## src/rtl/capacitive_touch_scanner.sv

```systemverilog
// Capacitive touch scanner for nine pads sharing one drive pin.
// Each scan discharges the pads, then times how long every pad takes to read
// high after the drive pin goes high; slow pads are reported as touched.
// Optional feature macro: CAP_DEBOUNCE_EN adds per-pad scan-to-scan debounce.
module capacitive_touch_scanner #(
  parameter int unsigned DISCHARGE_CYCLES = 256,
  parameter int unsigned TIMEOUT_CYCLES   = 4095,
  parameter int unsigned THRESHOLD        = 200,
  parameter int unsigned DEBOUNCE_SCANS   = 3
) (
  input  logic       clock,
  input  logic       reset,
  input  logic       enable,
  input  logic [8:0] capacitive_sensors_in,
  output logic       capacitive_sensors_out,
  output logic [8:0] touched,
  output logic [8:0] touch_rise,
  output logic       scan_done,
  output logic       busy
);

  localparam int unsigned NUM_PADS = 9;
  localparam int unsigned CNT_W    = 12;
  localparam int unsigned DIS_W    = $clog2(DISCHARGE_CYCLES + 1);

  // Reject debounce depths the 2-bit agreement counter cannot represent.
  if (DEBOUNCE_SCANS < 1 || DEBOUNCE_SCANS > 4) begin : g_cfg_check
    $error("DEBOUNCE_SCANS must be in 1..4");
  end

  typedef enum logic [1:0] {
    IDLE      = 2'd0,
    DISCHARGE = 2'd1,
    CHARGE    = 2'd2,
    EVAL      = 2'd3
  } state_t;

  state_t               state_q;
  state_t               state_d;
  logic [NUM_PADS-1:0]  meta_q;
  logic [NUM_PADS-1:0]  sync_q;
  logic [DIS_W-1:0]     dis_cnt_q;
  logic [CNT_W-1:0]     chg_cnt_q;
  logic [NUM_PADS-1:0]  captured_q;
  logic [CNT_W-1:0]     rise_q [NUM_PADS];
  logic                 timeout_c;
  logic                 out_c;
  logic                 busy_c;
  logic [NUM_PADS-1:0]  raw_c;
  logic [NUM_PADS-1:0]  touched_c;

  assign timeout_c = (chg_cnt_q == CNT_W'(TIMEOUT_CYCLES));

  // Two-flop synchronizer for the asynchronous pad inputs.
  always_ff @(posedge clock) begin
    if (reset) begin
      meta_q <= '0;
      sync_q <= '0;
    end else begin
      meta_q <= capacitive_sensors_in;
      sync_q <= meta_q;
    end
  end

  // State register.
  always_ff @(posedge clock) begin
    if (reset) begin
      state_q <= IDLE;
    end else begin
      state_q <= state_d;
    end
  end

  // Next-state logic; a started scan always runs through EVAL.
  always_comb begin
    state_d = state_q;
    case (state_q)
      IDLE: begin
        if (enable) state_d = DISCHARGE;
      end
      DISCHARGE: begin
        if (dis_cnt_q == DIS_W'(DISCHARGE_CYCLES - 1)) state_d = CHARGE;
      end
      CHARGE: begin
        if ((&captured_q) || timeout_c) state_d = EVAL;
      end
      EVAL: begin
        state_d = enable ? DISCHARGE : IDLE;
      end
      default: state_d = IDLE;
    endcase
  end

  // Phase counters: zero on the first cycle of their phase, cleared outside it.
  always_ff @(posedge clock) begin
    if (reset) begin
      dis_cnt_q <= '0;
      chg_cnt_q <= '0;
    end else begin
      dis_cnt_q <= (state_q == DISCHARGE && state_d == DISCHARGE) ? dis_cnt_q + DIS_W'(1) : '0;
      chg_cnt_q <= (state_q == CHARGE && state_d == CHARGE) ? chg_cnt_q + CNT_W'(1) : '0;
    end
  end

  // Rise-time capture: first high sample wins; timeout fills in the stragglers.
  always_ff @(posedge clock) begin
    if (reset) begin
      captured_q <= '0;
      for (int i = 0; i < NUM_PADS; i++) rise_q[i] <= '0;
    end else if (state_q == DISCHARGE) begin
      captured_q <= '0;
    end else if (state_q == CHARGE) begin
      for (int i = 0; i < NUM_PADS; i++) begin
        if (!captured_q[i] && (sync_q[i] || timeout_c)) begin
          captured_q[i] <= 1'b1;
          rise_q[i]     <= chg_cnt_q;
        end
      end
    end
  end

`ifdef CAP_DEBOUNCE_EN
  localparam logic [1:0] DEB_LIMIT = 2'(DEBOUNCE_SCANS - 1);

  logic [1:0] agree_q [NUM_PADS];
  logic [1:0] agree_d [NUM_PADS];

  // Debounce counters: count consecutive disagreeing scans per pad.
  always_ff @(posedge clock) begin
    if (reset) begin
      for (int i = 0; i < NUM_PADS; i++) agree_q[i] <= '0;
    end else begin
      for (int i = 0; i < NUM_PADS; i++) agree_q[i] <= agree_d[i];
    end
  end
`endif

  // Output decode: drive/busy follow the next state; touch state resolves in EVAL.
  always_comb begin
    out_c     = (state_d == CHARGE);
    busy_c    = (state_d != IDLE);
    touched_c = touched;
    for (int i = 0; i < NUM_PADS; i++) begin
      raw_c[i] = (rise_q[i] >= CNT_W'(THRESHOLD));
    end
`ifdef CAP_DEBOUNCE_EN
    for (int i = 0; i < NUM_PADS; i++) begin
      agree_d[i] = agree_q[i];
      if (state_q == EVAL) begin
        if (raw_c[i] == touched[i]) begin
          agree_d[i] = '0;
        end else if (agree_q[i] == DEB_LIMIT) begin
          touched_c[i] = raw_c[i];
          agree_d[i]   = '0;
        end else begin
          agree_d[i] = agree_q[i] + 2'd1;
        end
      end
    end
`else
    if (state_q == EVAL) touched_c = raw_c;
`endif
  end

  // Registered outputs.
  always_ff @(posedge clock) begin
    if (reset) begin
      capacitive_sensors_out <= 1'b0;
      busy                   <= 1'b0;
      scan_done              <= 1'b0;
      touched                <= '0;
      touch_rise             <= '0;
    end else begin
      capacitive_sensors_out <= out_c;
      busy                   <= busy_c;
      scan_done              <= (state_q == EVAL);
      touched                <= touched_c;
      touch_rise             <= touched_c & ~touched;
    end
  end

endmodule

```

## config.mk

```make
export PLATFORM = ihp-sg13g2
export DESIGN_NAME = capacitive_touch_scanner
export DESIGN_NICKNAME = d
export VERILOG_FILES = /design/src/rtl/capacitive_touch_scanner.sv
export SDC_FILE = /design/constraint.sdc
export NUM_CORES = 1
export LEC_CHECK = 0
export BUFFER_PORTS_ARGS = -buffer_cell sg13g2_buf_4
export CORE_MARGIN = 18
export CORE_UTILIZATION = 30
export CTS_BUF_LIST = sg13g2_buf_4 sg13g2_buf_8
export DETAILED_ROUTE_END_ITERATION = 6
export MAX_ROUTING_LAYER = Metal4
export REMOVE_ABC_BUFFERS = 1
export SYNTH_ARGS = -nofsm -noshare
export SYNTH_HDL_FRONTEND = slang
export SYNTH_SLANG_ARGS = --single-unit
```

## constraint.sdc

```tcl
create_clock -name clock -period 4 [get_ports clock]
set_clock_uncertainty 0.15 [all_clocks]
set_input_delay 0.8 -clock clock [delete_from_list [all_inputs] [get_ports clock]]
set_output_delay 0.8 -clock clock [all_outputs]
set_load 0.005 [all_outputs]
```

## ihp-sg13g2_excerpts/config.mk

```make
# From ihp-sg13g2/config.mk (excerpt)
# The design's config.mk overrides what is set with ?=.
export DONT_USE_CELLS += \
sg13g2_lgcp_1 \
sg13g2_sighold \
sg13g2_slgcp_1 \
sg13g2_dfrbp_2
export IO_PLACER_V ?= Metal2
export IO_PLACER_H ?= Metal3
export CORE_MARGIN ?= 17.5
export PLACE_DENSITY ?= 0.65
export MIN_ROUTING_LAYER    ?= Metal2
export MAX_ROUTING_LAYER    ?= Metal5
```

## ihp-sg13g2_excerpts/tech.lef

```lef
# From ihp-sg13g2/lef/sg13g2_tech.lef (excerpt)
LAYER Metal2
  TYPE ROUTING ;
  DIRECTION VERTICAL ;
  PITCH 0.48 ;
  WIDTH 0.20 ;
END Metal2
LAYER Metal3
  TYPE ROUTING ;
  DIRECTION HORIZONTAL ;
  PITCH 0.42 ;
  WIDTH 0.20 ;
END Metal3
LAYER Metal4
  TYPE ROUTING ;
  DIRECTION VERTICAL ;
  PITCH 0.48 ;
  WIDTH 0.20 ;
END Metal4
LAYER Metal5
  TYPE ROUTING ;
  DIRECTION HORIZONTAL ;
  PITCH 0.42 ;
  WIDTH 0.20 ;
END Metal5
# From ihp-sg13g2/lef/sg13g2_stdcell.lef (excerpt)
SITE CoreSite
  CLASS CORE ;
  SIZE 0.48 BY 3.78 ;
END CoreSite
```

## ihp-sg13g2_excerpts/setRC.tcl

```tcl
# From ihp-sg13g2/setRC.tcl (excerpt)
# Resistance in kohm and capacitance in pF, per um of wire. Final timing uses extracted values instead.
set_layer_rc -layer Metal2 -resistance 2.53519E-03 -capacitance 1.69121E-04
set_layer_rc -layer Metal3 -resistance 1.54329E-03 -capacitance 1.82832E-04
set_layer_rc -layer Metal4 -resistance 6.31424E-04 -capacitance 1.66454E-04
set_layer_rc -layer Metal5 -resistance 6.84051E-04 -capacitance 8.57431E-05
set_wire_rc -signal -resistance 2.07259E-03 -capacitance 1.73072E-04
set_wire_rc -clock -resistance 2.48603E-03 -capacitance 1.44812E-04
```

## ihp-sg13g2_excerpts/cells.lib

```liberty
/* An excerpt, not the whole library; the values are those that the flow read. Cells: for some kinds
   of gate, the type with the most total area after synthesis of run 1. It also covers part of the
   worst setup path after synthesis of run 1. Some of that path's arcs have their delay table, with
   only the index points near the path's slews and loads. Other cells, attributes and tables are
   omitted. */
/* ihp-sg13g2/lib/sg13g2_stdcell_typ_1p20V_25C.lib */
library (sg13g2_stdcell_typ_1p20V_25C) {
  delay_model : table_lookup;
  capacitive_load_unit (1,pf);
  leakage_power_unit : "1pW";
  time_unit : "1ns";
  voltage_unit : "1V";
  nom_temperature : 25;
  nom_voltage : 1.2;
  operating_conditions (sg13g2_stdcell_typ_1p20V_25C) {
    process : 1;
    temperature : 25;
    voltage : 1.2;
  }
  lu_table_template (TIMING_DELAY_7x7ds1) {
    variable_1 : input_net_transition;
    variable_2 : total_output_net_capacitance;
  }
  cell (sg13g2_buf_1) {
    area : 7.2576;
    cell_leakage_power : 110.317;
    pin (X) {
      direction : "output";
      function : "A";
      timing () {
        related_pin : "A";
        timing_sense : positive_unate;
        timing_type : combinational;
        cell_fall (TIMING_DELAY_7x7ds1) {
          index_1 ("0.0186, 0.0966");
          index_2 ("0.001, 0.0234");
          values ( \
            "0.0526983, 0.107891", \
            "0.0854813, 0.142136" \
          );
        }
      }
    }
    pin (A) {
      direction : "input";
      capacitance : 0.00226339;
    }
  }
  cell (sg13g2_buf_2) {
    area : 9.072;
    pin (X) {
      direction : "output";
      function : "A";
      timing () {
        related_pin : "A";
        timing_sense : positive_unate;
        timing_type : combinational;
        cell_fall (TIMING_DELAY_7x7ds1) {
          index_1 ("0.0186, 0.0966, 0.174");
          index_2 ("0.001, 0.0468, 0.078");
          values ( \
            "0.0610477, 0.122568, 0.157706", \
            "0.0973287, 0.160149, 0.195372", \
            "0.121182, 0.185907, 0.221283" \
          );
        }
      }
    }
    pin (A) {
      direction : "input";
      capacitance : 0.00261926;
    }
  }
  cell (sg13g2_dfrbpq_1) {
    area : 48.9888;
    cell_leakage_power : 510.516;
    pin (Q) {
      direction : "output";
      function : "IQ";
    }
    pin (CLK) {
      direction : "input";
      capacitance : 0.00276968;
    }
    pin (D) {
      direction : "input";
      capacitance : 0.00141962;
    }
    pin (RESET_B) {
      direction : "input";
      capacitance : 0.00508666;
    }
    ff (IQ,IQN) {
      clear : "RESET_B'";
      clocked_on : "CLK";
      next_state : "D";
    }
  }
  cell (sg13g2_inv_1) {
    area : 5.4432;
    cell_leakage_power : 63.0032;
    pin (Y) {
      direction : "output";
      function : "!(A)";
    }
    pin (A) {
      direction : "input";
      capacitance : 0.00286745;
    }
  }
  cell (sg13g2_nand3_1) {
    area : 9.072;
    cell_leakage_power : 87.1848;
    pin (Y) {
      direction : "output";
      function : "!(A*B*C)";
      timing () {
        related_pin : "B";
        timing_sense : negative_unate;
        timing_type : combinational;
        cell_fall (TIMING_DELAY_7x7ds1) {
          index_1 ("0.174, 0.3294, 0.6408");
          index_2 ("0.001, 0.0234");
          values ( \
            "0.0964369, 0.254611", \
            "0.119542, 0.308527", \
            "0.151558, 0.395689" \
          );
        }
      }
    }
    pin (A) {
      direction : "input";
      capacitance : 0.00287977;
    }
    pin (B) {
      direction : "input";
      capacitance : 0.00300949;
    }
    pin (C) {
      direction : "input";
      capacitance : 0.00297917;
    }
  }
  cell (sg13g2_nand4_1) {
    area : 10.8864;
    pin (Y) {
      direction : "output";
      function : "!(A*B*C*D)";
      timing () {
        related_pin : "C";
        timing_sense : negative_unate;
        timing_type : combinational;
        cell_rise (TIMING_DELAY_7x7ds1) {
          index_1 ("0.0186, 0.0966");
          index_2 ("0.001, 0.0234, 0.039");
          values ( \
            "0.0334166, 0.0978735, 0.141451", \
            "0.06469, 0.141592, 0.186053" \
          );
        }
      }
    }
    pin (A) {
      direction : "input";
      capacitance : 0.00287103;
    }
    pin (B) {
      direction : "input";
      capacitance : 0.00301034;
    }
    pin (C) {
      direction : "input";
      capacitance : 0.00302907;
    }
    pin (D) {
      direction : "input";
      capacitance : 0.00299934;
    }
  }
  cell (sg13g2_nor2_1) {
    area : 7.2576;
    pin (Y) {
      direction : "output";
      function : "!(A+B)";
      timing () {
        related_pin : "A";
        timing_sense : negative_unate;
        timing_type : combinational;
        cell_rise (TIMING_DELAY_7x7ds1) {
          index_1 ("0.0186, 0.0966");
          index_2 ("0.0234, 0.039");
          values ( \
            "0.172917, 0.262696", \
            "0.20404, 0.294121" \
          );
        }
      }
    }
    pin (A) {
      direction : "input";
      capacitance : 0.00304068;
    }
    pin (B) {
      direction : "input";
      capacitance : 0.00291906;
    }
  }
  cell (sg13g2_or4_1) {
    area : 14.5152;
    cell_leakage_power : 124.109;
    pin (X) {
      direction : "output";
      function : "(A+B+C+D)";
    }
    pin (A) {
      direction : "input";
      capacitance : 0.00258785;
    }
    pin (B) {
      direction : "input";
      capacitance : 0.00249715;
    }
    pin (C) {
      direction : "input";
      capacitance : 0.00246439;
    }
    pin (D) {
      direction : "input";
      capacitance : 0.00238229;
    }
  }
}
```

Use of the excerpt's cells after synthesis of run 1:

Instances and area
* dfrbpq_1: count 152, total area 7446.3 µm²
* nand3_1: count 149, total area 1351.7 µm²
* or4_1: count 57, total area 827.4 µm²
* nand4_1: count 68, total area 740.3 µm²
* buf_1: count 80, total area 580.6 µm²
* inv_1: count 84, total area 457.2 µm²
* nor2_1: count 41, total area 297.6 µm²
* buf_2: count 17, total area 154.2 µm²
* types not in the excerpt (23): count 339, total area 3692.3 µm²
* total: count 987, total area 15547.6 µm²

Cell delays on the worst setup path before layout of run 1:

OpenSTA, ideal clock, no wires.

* kind: input -> register
* arrival at the input port: 0.8000 ns

Arcs
* buf_1: pins A to X, edges fall to fall, slew at the input 0.0000 ns, load capacitance 0.0161 pF, arc delay 0.0819 ns, output arrival 0.8819 ns
* buf_2: pins A to X, edges fall to fall, slew at the input 0.0583 ns, load capacitance 0.0277 pF, arc delay 0.1157 ns, output arrival 0.9976 ns
* buf_2: pins A to X, edges fall to fall, slew at the input 0.0551 ns, load capacitance 0.0262 pF, arc delay 0.1122 ns, output arrival 1.1099 ns
* nor2_1: pins A to Y, edges fall to rise, slew at the input 0.0530 ns, load capacitance 0.0280 pF, arc delay 0.2132 ns, output arrival 1.3231 ns
* nand3_1: pins B to Y, edges rise to fall, slew at the input 0.2447 ns, load capacitance 0.0029 pF, arc delay 0.1217 ns, output arrival 1.4448 ns
* nand4_1: pins C to Y, edges fall to rise, slew at the input 0.0781 ns, load capacitance 0.0014 pF, arc delay 0.0586 ns, output arrival 1.5034 ns

* data arrival time: 1.5034 ns
* data required time: 3.7274 ns
* slack: 2.2240 ns

==> flow_metrics.env, run 1 <==
export IMPL_cts_clk_slew_worst_paths_ns=0.03
export IMPL_grt_max_degree=17
export IMPL_fin_crit_ns=2.330
export IMPL_dieArea_um2=69510
export IMPL_max_slew_margin_rel_pct=79.52
export IMPL_overflow=0
export IMPL_insertion_delay_ns=0.31
export IMPL_cts_made_buffers=49
export IMPL_die_h_um=263.7
export IMPL_synth_seq_cells=152
export IMPL_cts_num_sinks=152
export IMPL_power_leakage_nw=2106
export IMPL_ys_seq_area_share_pct=47.89
export IMPL_drcViolationCount=0
export IMPL_crit_chain="nand4_1 > nor4_2 > buf_1 > buf_1 > buf_1 > buf_1 > buf_1 > or4_1 > nand3_1"
export IMPL_finalSetupViolCount=0
export IMPL_via_per_inst=6.164
export IMPL_port_buffers=32
export IMPL_fillerInstances=3257
export IMPL_end_kind="flip-flop"
export IMPL_drive_above_1_share_pct=7.311
export IMPL_tightest_slew_ns=0.5134
export IMPL_wl_per_cell_um=26.61
export IMPL_antenna_found_initial=0
export IMPL_n_antenna_cell=0
export IMPL_cts_setup_buffers=0
export IMPL_synthCells=987
export IMPL_start_util_pct=30.71
export IMPL_tapCellCount=0
export IMPL_worst_slack_ns=1.670
export IMPL_yosys_warnings=1
export IMPL_fmax_mhz=429.2
export IMPL_crit_fanout=8
export IMPL_criticalPathCategory="flip-flop to flip-flop"
export IMPL_track_usage_pct=8.681
export IMPL_drv_fanout=1
export IMPL_avgSynthCellArea_um2=15.75
export IMPL_cp_required_ns=4.04
export IMPL_dp_cells=1174
export IMPL_root_buffer="buf_8"
export IMPL_cp_slowest_cell="nand4_1"
export IMPL_finalWirelength_um=32760
export IMPL_status="complete, but fails checks"
export IMPL_die_x_um=263.7
export IMPL_nets=1237
export IMPL_tritoncts="done"
export IMPL_dr_total_vias=7588
export IMPL_vdd_ir_drop_max_mv=3.779
export IMPL_rows=59
export IMPL_cts_resized=0
export IMPL_period_share_pct=58.25
export IMPL_fin_tns_setup_ns=0
export IMPL_grt_pass1_vias=7533
export IMPL_syn_cell_area_um2=15550
export IMPL_drt_first_pass_iters=5
export IMPL_violations="max-fanout violations"
export IMPL_cpMostUsedCell="buf_1"
export IMPL_grt_pass1_wl_um=51050
export IMPL_dr_wl_metal4_um=1122
export IMPL_finalMaxSlewViolations=0
export IMPL_p_per_area_nw_per_um2=199.5
export IMPL_synth_ff_type="dfrbpq_1"
export IMPL_wl_metal3_um=14490
export IMPL_drt_iter0_drc=539
export IMPL_worstHoldPathType="flip-flop to flip-flop"
export IMPL_drt_metal2_wl_um=17150
export IMPL_slowest_delay_ns=0.36
export IMPL_crit_arrival_ns=2.37
export IMPL_layout_cells_most_common_list="dfrbpq_1 (152), tiehi (152), nand3_1 (149)"
export IMPL_area_growth_pct=16.50
export IMPL_globalplace_congestion=0.5524
export IMPL_coreArea_um2=50630
export IMPL_place_ws_ns=1.716
export IMPL_final_hold_violation_count=0
export IMPL_clock_path_buffers=3
export IMPL_synth_cell_types=31
export IMPL_fin_cells=1231
export IMPL_dp_hpwl_um=23920
export IMPL_htree_levels=5
export IMPL_cts_hold_buf=0
export IMPL_cp_start_kind="flip-flop"
export IMPL_max_cap_violations=0
export IMPL_antenna_left=0
export IMPL_io_pins=33
export IMPL_rsz0062_at_grt="no"
-- stage by stage --
step	util (%)	hold WS [ns]	instance area, µm²	total power, mW
after global routing	35.77	0.1142	18110	3.714
after CTS	35.77	0.1066	18110	3.623
final	35.77	0.1056	18110	3.614
after global placement	33.40	0.09953	16910	2.240
after floorplan	-	0.09316	15600	2.193
after detailed placement	33.40	0.09776	16910	2.241
-- cell usage after synthesis (17+ instances only) --
| library cell | number | area share [%] |
|---|---|---|
| dfrbpq_1 | 152 | 48 |
| nand3_1 | 149 | 8.7 |
| inv_1 | 84 | 2.9 |
| buf_1 | 80 | 3.7 |
| nand4_1 | 68 | 4.8 |
| nand3b_1 | 57 | 4.7 |
| or4_1 | 57 | 5.3 |
| o21ai_1 | 48 | 2.8 |
| nand2_1 | 45 | 2.1 |
| nor2_1 | 41 | 1.9 |
| nor3_1 | 41 | 2.4 |
| nor2b_1 | 34 | 2.0 |
| buf_2 | 17 | 0.99 |
-- routing by layer --
metal	track usage, %	up-vias	share of wire [%]
Metal4	0.1551	0	3.4
Metal1	-	3908	-
Metal2	15.77	3489	52
Metal3	9.820	191	44
Metal5	-	-	0
-- flip-flops by register name, indices dropped and copies added (netlist names), 9 cells and up --
name	flops
touched	9
meta_q	9
rise_q	81
touch_rise	9
sync_q	9
captured_q	9
dis_cnt_q	9
chg_cnt_q	12
-- final timing paths --
| check | startpoint | endpoint | slack [ns] | cells past startpoint |
|---|---|---|---|---|
| min | meta_q[0]$_SDFF_PP0_ | sync_q[0]$_SDFF_PP0_ | 0.11 | 1 |
| min reg2reg | meta_q[0]$_SDFF_PP0_ | sync_q[0]$_SDFF_PP0_ | 0.11 | 1 |
| max | chg_cnt_q[5]$_SDFF_PP0_ | rise_q[0][63]$_DFFE_PP_ | 1.67 | 9 |
| max reg2reg | chg_cnt_q[5]$_SDFF_PP0_ | rise_q[0][63]$_DFFE_PP_ | 1.67 | 9 |
-- power by group --
| part | internal (mW) | switching [mW] |
|---|---|---|
| sequential | 2.10 | 0.0171 |
| clock | 0.901 | 0.484 |
| combinational | 0.0381 | 0.0686 |
| total | 3.04 | 0.569 |
-- critical path, delay by kind of cell (launching register included) --
| kind | cells | cell delay [ns] |
|---|---|---|
| buf+inv | 5 | 0.90 |
| flops | 1 | 0.33 |
| simple gates | 4 | 0.84 |
-- layout make-up --
cell class / instances / area (µm²) / share of cell area [%]
Clock buffer: 49 / 1156 / 6.381
Clock inverter: 8 / 43.55 / 0.2404
Inverter: 84 / 457.2 / 2.524
Multi-Input combinational cell: 637 / 6594 / 36.40
Sequential cell: 152 / 7446 / 41.11
Tie cell: 152 / 1103 / 6.090
Timing Repair Buffer: 149 / 1314 / 7.252
-- logic make-up after synthesis --
kind of cell | share of synthesized area (%)
other | 0.04668
multiplexers | 1.050
AND/OR/NAND/NOR | 35.45
flip-flops | 47.89
buffers and inverters | 9.651
XOR/XNOR | 1.680
AO/OA/AOI/OAI | 4.225
Note: power is estimated with default switching activity, not from simulation.
==> run 2: changes to the inputs <==
==> constraint.sdc (replaced) <==
create_clock -name clock -period 2.1 [get_ports clock]
set_clock_uncertainty 0.15 [all_clocks]
set_input_delay 0.42 -clock clock [delete_from_list [all_inputs] [get_ports clock]]
set_output_delay 0.42 -clock clock [all_outputs]
set_load 0.005 [all_outputs]
==> run 2 against run 1 <==
The flow still finishes with violations (max-fanout violations); first-iteration DRC count decreased by 12%; combinational power is 93% higher; clock-buffer cell count stayed put; largest cell class unchanged; flip-flop and latch count unchanged; worst hold slack about the same; register-to-register slack got worse by 1.3 ns; via count is 2.1% higher; maximum frequency rose by 33%; die area stayed put; cell count is 1.8% higher; global-route usage is 0.20 points higher; highest routed layer unchanged; worst setup slack worse by 1.3 ns.
==> flow_metrics.env, run 2 (synthesis results as in run 1) <==
export IMPL_status="complete, but fails checks"
export IMPL_violations="max-fanout violations"
export IMPL_drv_fanout=1
export IMPL_nets=1259
export IMPL_drcViolationCount=0
export IMPL_cpMostUsedCell="buf_1"
export IMPL_worstHoldPathType="flip-flop to flip-flop"
export IMPL_start_util_pct=30.71
export IMPL_place_ws_ns=0.3475
export IMPL_cts_made_buffers=49
export IMPL_worst_path_buf_inv=3
export IMPL_power_leakage_nw=2095
export IMPL_max_cap_violations=0
export IMPL_largest_registers="rise_q: 81 flops, chg_cnt_q: 12 flops"
export IMPL_vdd_ir_drop_max_mv=7.250
export IMPL_cp_required_ns=2.11
export IMPL_drive_above_1_share_pct=8.061
export IMPL_port_buffers=32
export IMPL_grt_max_degree=17
export IMPL_finalMaxSlewViolations=0
export IMPL_fmax_mhz=571.6
export IMPL_dr_total_vias=7748
export IMPL_n_antenna_cell=0
export IMPL_cts_setup_buffers=0
export IMPL_drt_first_pass_iters=7
export IMPL_globalplace_congestion=0.5510
export IMPL_largest_register="rise_q"
export IMPL_crit_family="simple AND/OR/NAND/NOR gates"
export IMPL_rsz0062_at_grt="no"
export IMPL_crit_arrival_ns=1.76
export IMPL_cts_hold_buf=0
export IMPL_end_kind="flip-flop"
export IMPL_cts_resized=0
export IMPL_grt_pass1_wl_um=52240
export IMPL_grt_pass1_vias=7617
export IMPL_wl_per_cell_um=26.64
export IMPL_largest_reg_flops=81
export IMPL_finalSetupViolCount=0
export IMPL_rows=59
export IMPL_clock_path_buffers=3
export IMPL_track_usage_pct=8.883
export IMPL_tritoncts="done"
export IMPL_criticalPathCategory="flip-flop to flip-flop"
export IMPL_insertion_delay_ns=0.32
export IMPL_cts_clk_slew_worst_paths_ns=0.03
export IMPL_post_route_util_pct=36.16
export IMPL_area_growth_pct=17.75
export IMPL_max_slew_margin_rel_pct=80.68
export IMPL_tapCellCount=0
export IMPL_die_h_um=263.7
export IMPL_placed_area_um2=17110
export IMPL_root_buffer="buf_8"
export IMPL_overflow=0
export IMPL_antenna_left=0
export IMPL_crit_fanout=8
export IMPL_finalWirelength_um=33380
export IMPL_dp_cells=1196
export IMPL_final_area_um2=18310
export IMPL_fin_cells=1253
export IMPL_fin_tns_setup_ns=0
export IMPL_io_pins=33
export IMPL_fin_crit_ns=1.750
export IMPL_period_share_pct=83.31
export IMPL_htree_levels=5
export IMPL_cts_num_sinks=152
export IMPL_drt_iter0_drc=476
export IMPL_worst_slack_ns=0.3504
export IMPL_die_x_um=263.7
export IMPL_final_hold_violation_count=0
export IMPL_tightest_slew_ns=0.4844
export IMPL_dp_hpwl_um=24220
export IMPL_total_power_mw=6.925
export IMPL_cp_start_kind="flip-flop"
export IMPL_coreArea_um2=50630
export IMPL_antenna_found_initial=0
export IMPL_p_per_area_nw_per_um2=378.3
export IMPL_dieArea_um2=69510
export IMPL_via_per_inst=6.184
export IMPL_hold_slack_ns=0.1057
export IMPL_slowest_delay_ns=0.32
export IMPL_cp_slowest_cell="dfrbpq_1"
export IMPL_crit_chain="nand2_1 > nor4_2 > buf_2 > buf_1 > buf_1 > or4_1 > nand4_1"
export IMPL_layout_cells_most_common_list="dfrbpq_1 (152), tiehi (152), nand3_1 (149)"
==> run 2: worst paths after layout <==
check,startpoint,end,slack [ns],depth (start not counted)
worst max register to register,chg_cnt_q[8]$_SDFF_PP0_,rise_q[0][64]$_DFFE_PP_,0.35,7
worst min-delay path,meta_q[1]$_SDFF_PP0_,sync_q[1]$_SDFF_PP0_,0.11,1
worst max-delay path,chg_cnt_q[8]$_SDFF_PP0_,rise_q[0][64]$_DFFE_PP_,0.35,7
worst min register to register,meta_q[1]$_SDFF_PP0_,sync_q[1]$_SDFF_PP0_,0.11,1
==> run 2: power breakdown <==
group	switching, mW	internal, mW
Clock	0.960	1.72
Sequential	0.0341	4.00
Combinational	0.130	0.0759
==> run 2: worst register-to-register path, stage by stage (launching register included) <==
cell,delay [ns]
dfrbpq_1,0.32
nand2_1,0.18
nor4_2,0.15
buf_2,0.18
buf_1,0.17
buf_1,0.19
or4_1,0.12
nand4_1,0.13
==> run 2: layer usage <==
metal / vias up / global-route usage (%) / routed length [µm]
Metal1: 3951 / - / -
Metal2: 3583 / 15.61 / 16980
Metal3: 214 / 10.22 / 14920
Metal4: 0 / 0.4590 / 1484
Metal5: - / - / 0
==> run 2: layout make-up <==
type / instances / area, µm²
sequential: 152 / 7446
fill: 3263 / 32330
tie: 152 / 1103
clock inverter: 8 / 43.55
inverter: 84 / 457.2
clock buffer: 49 / 1156
timing repair buffer: 171 / 1508
multi-input combinational: 637 / 6594
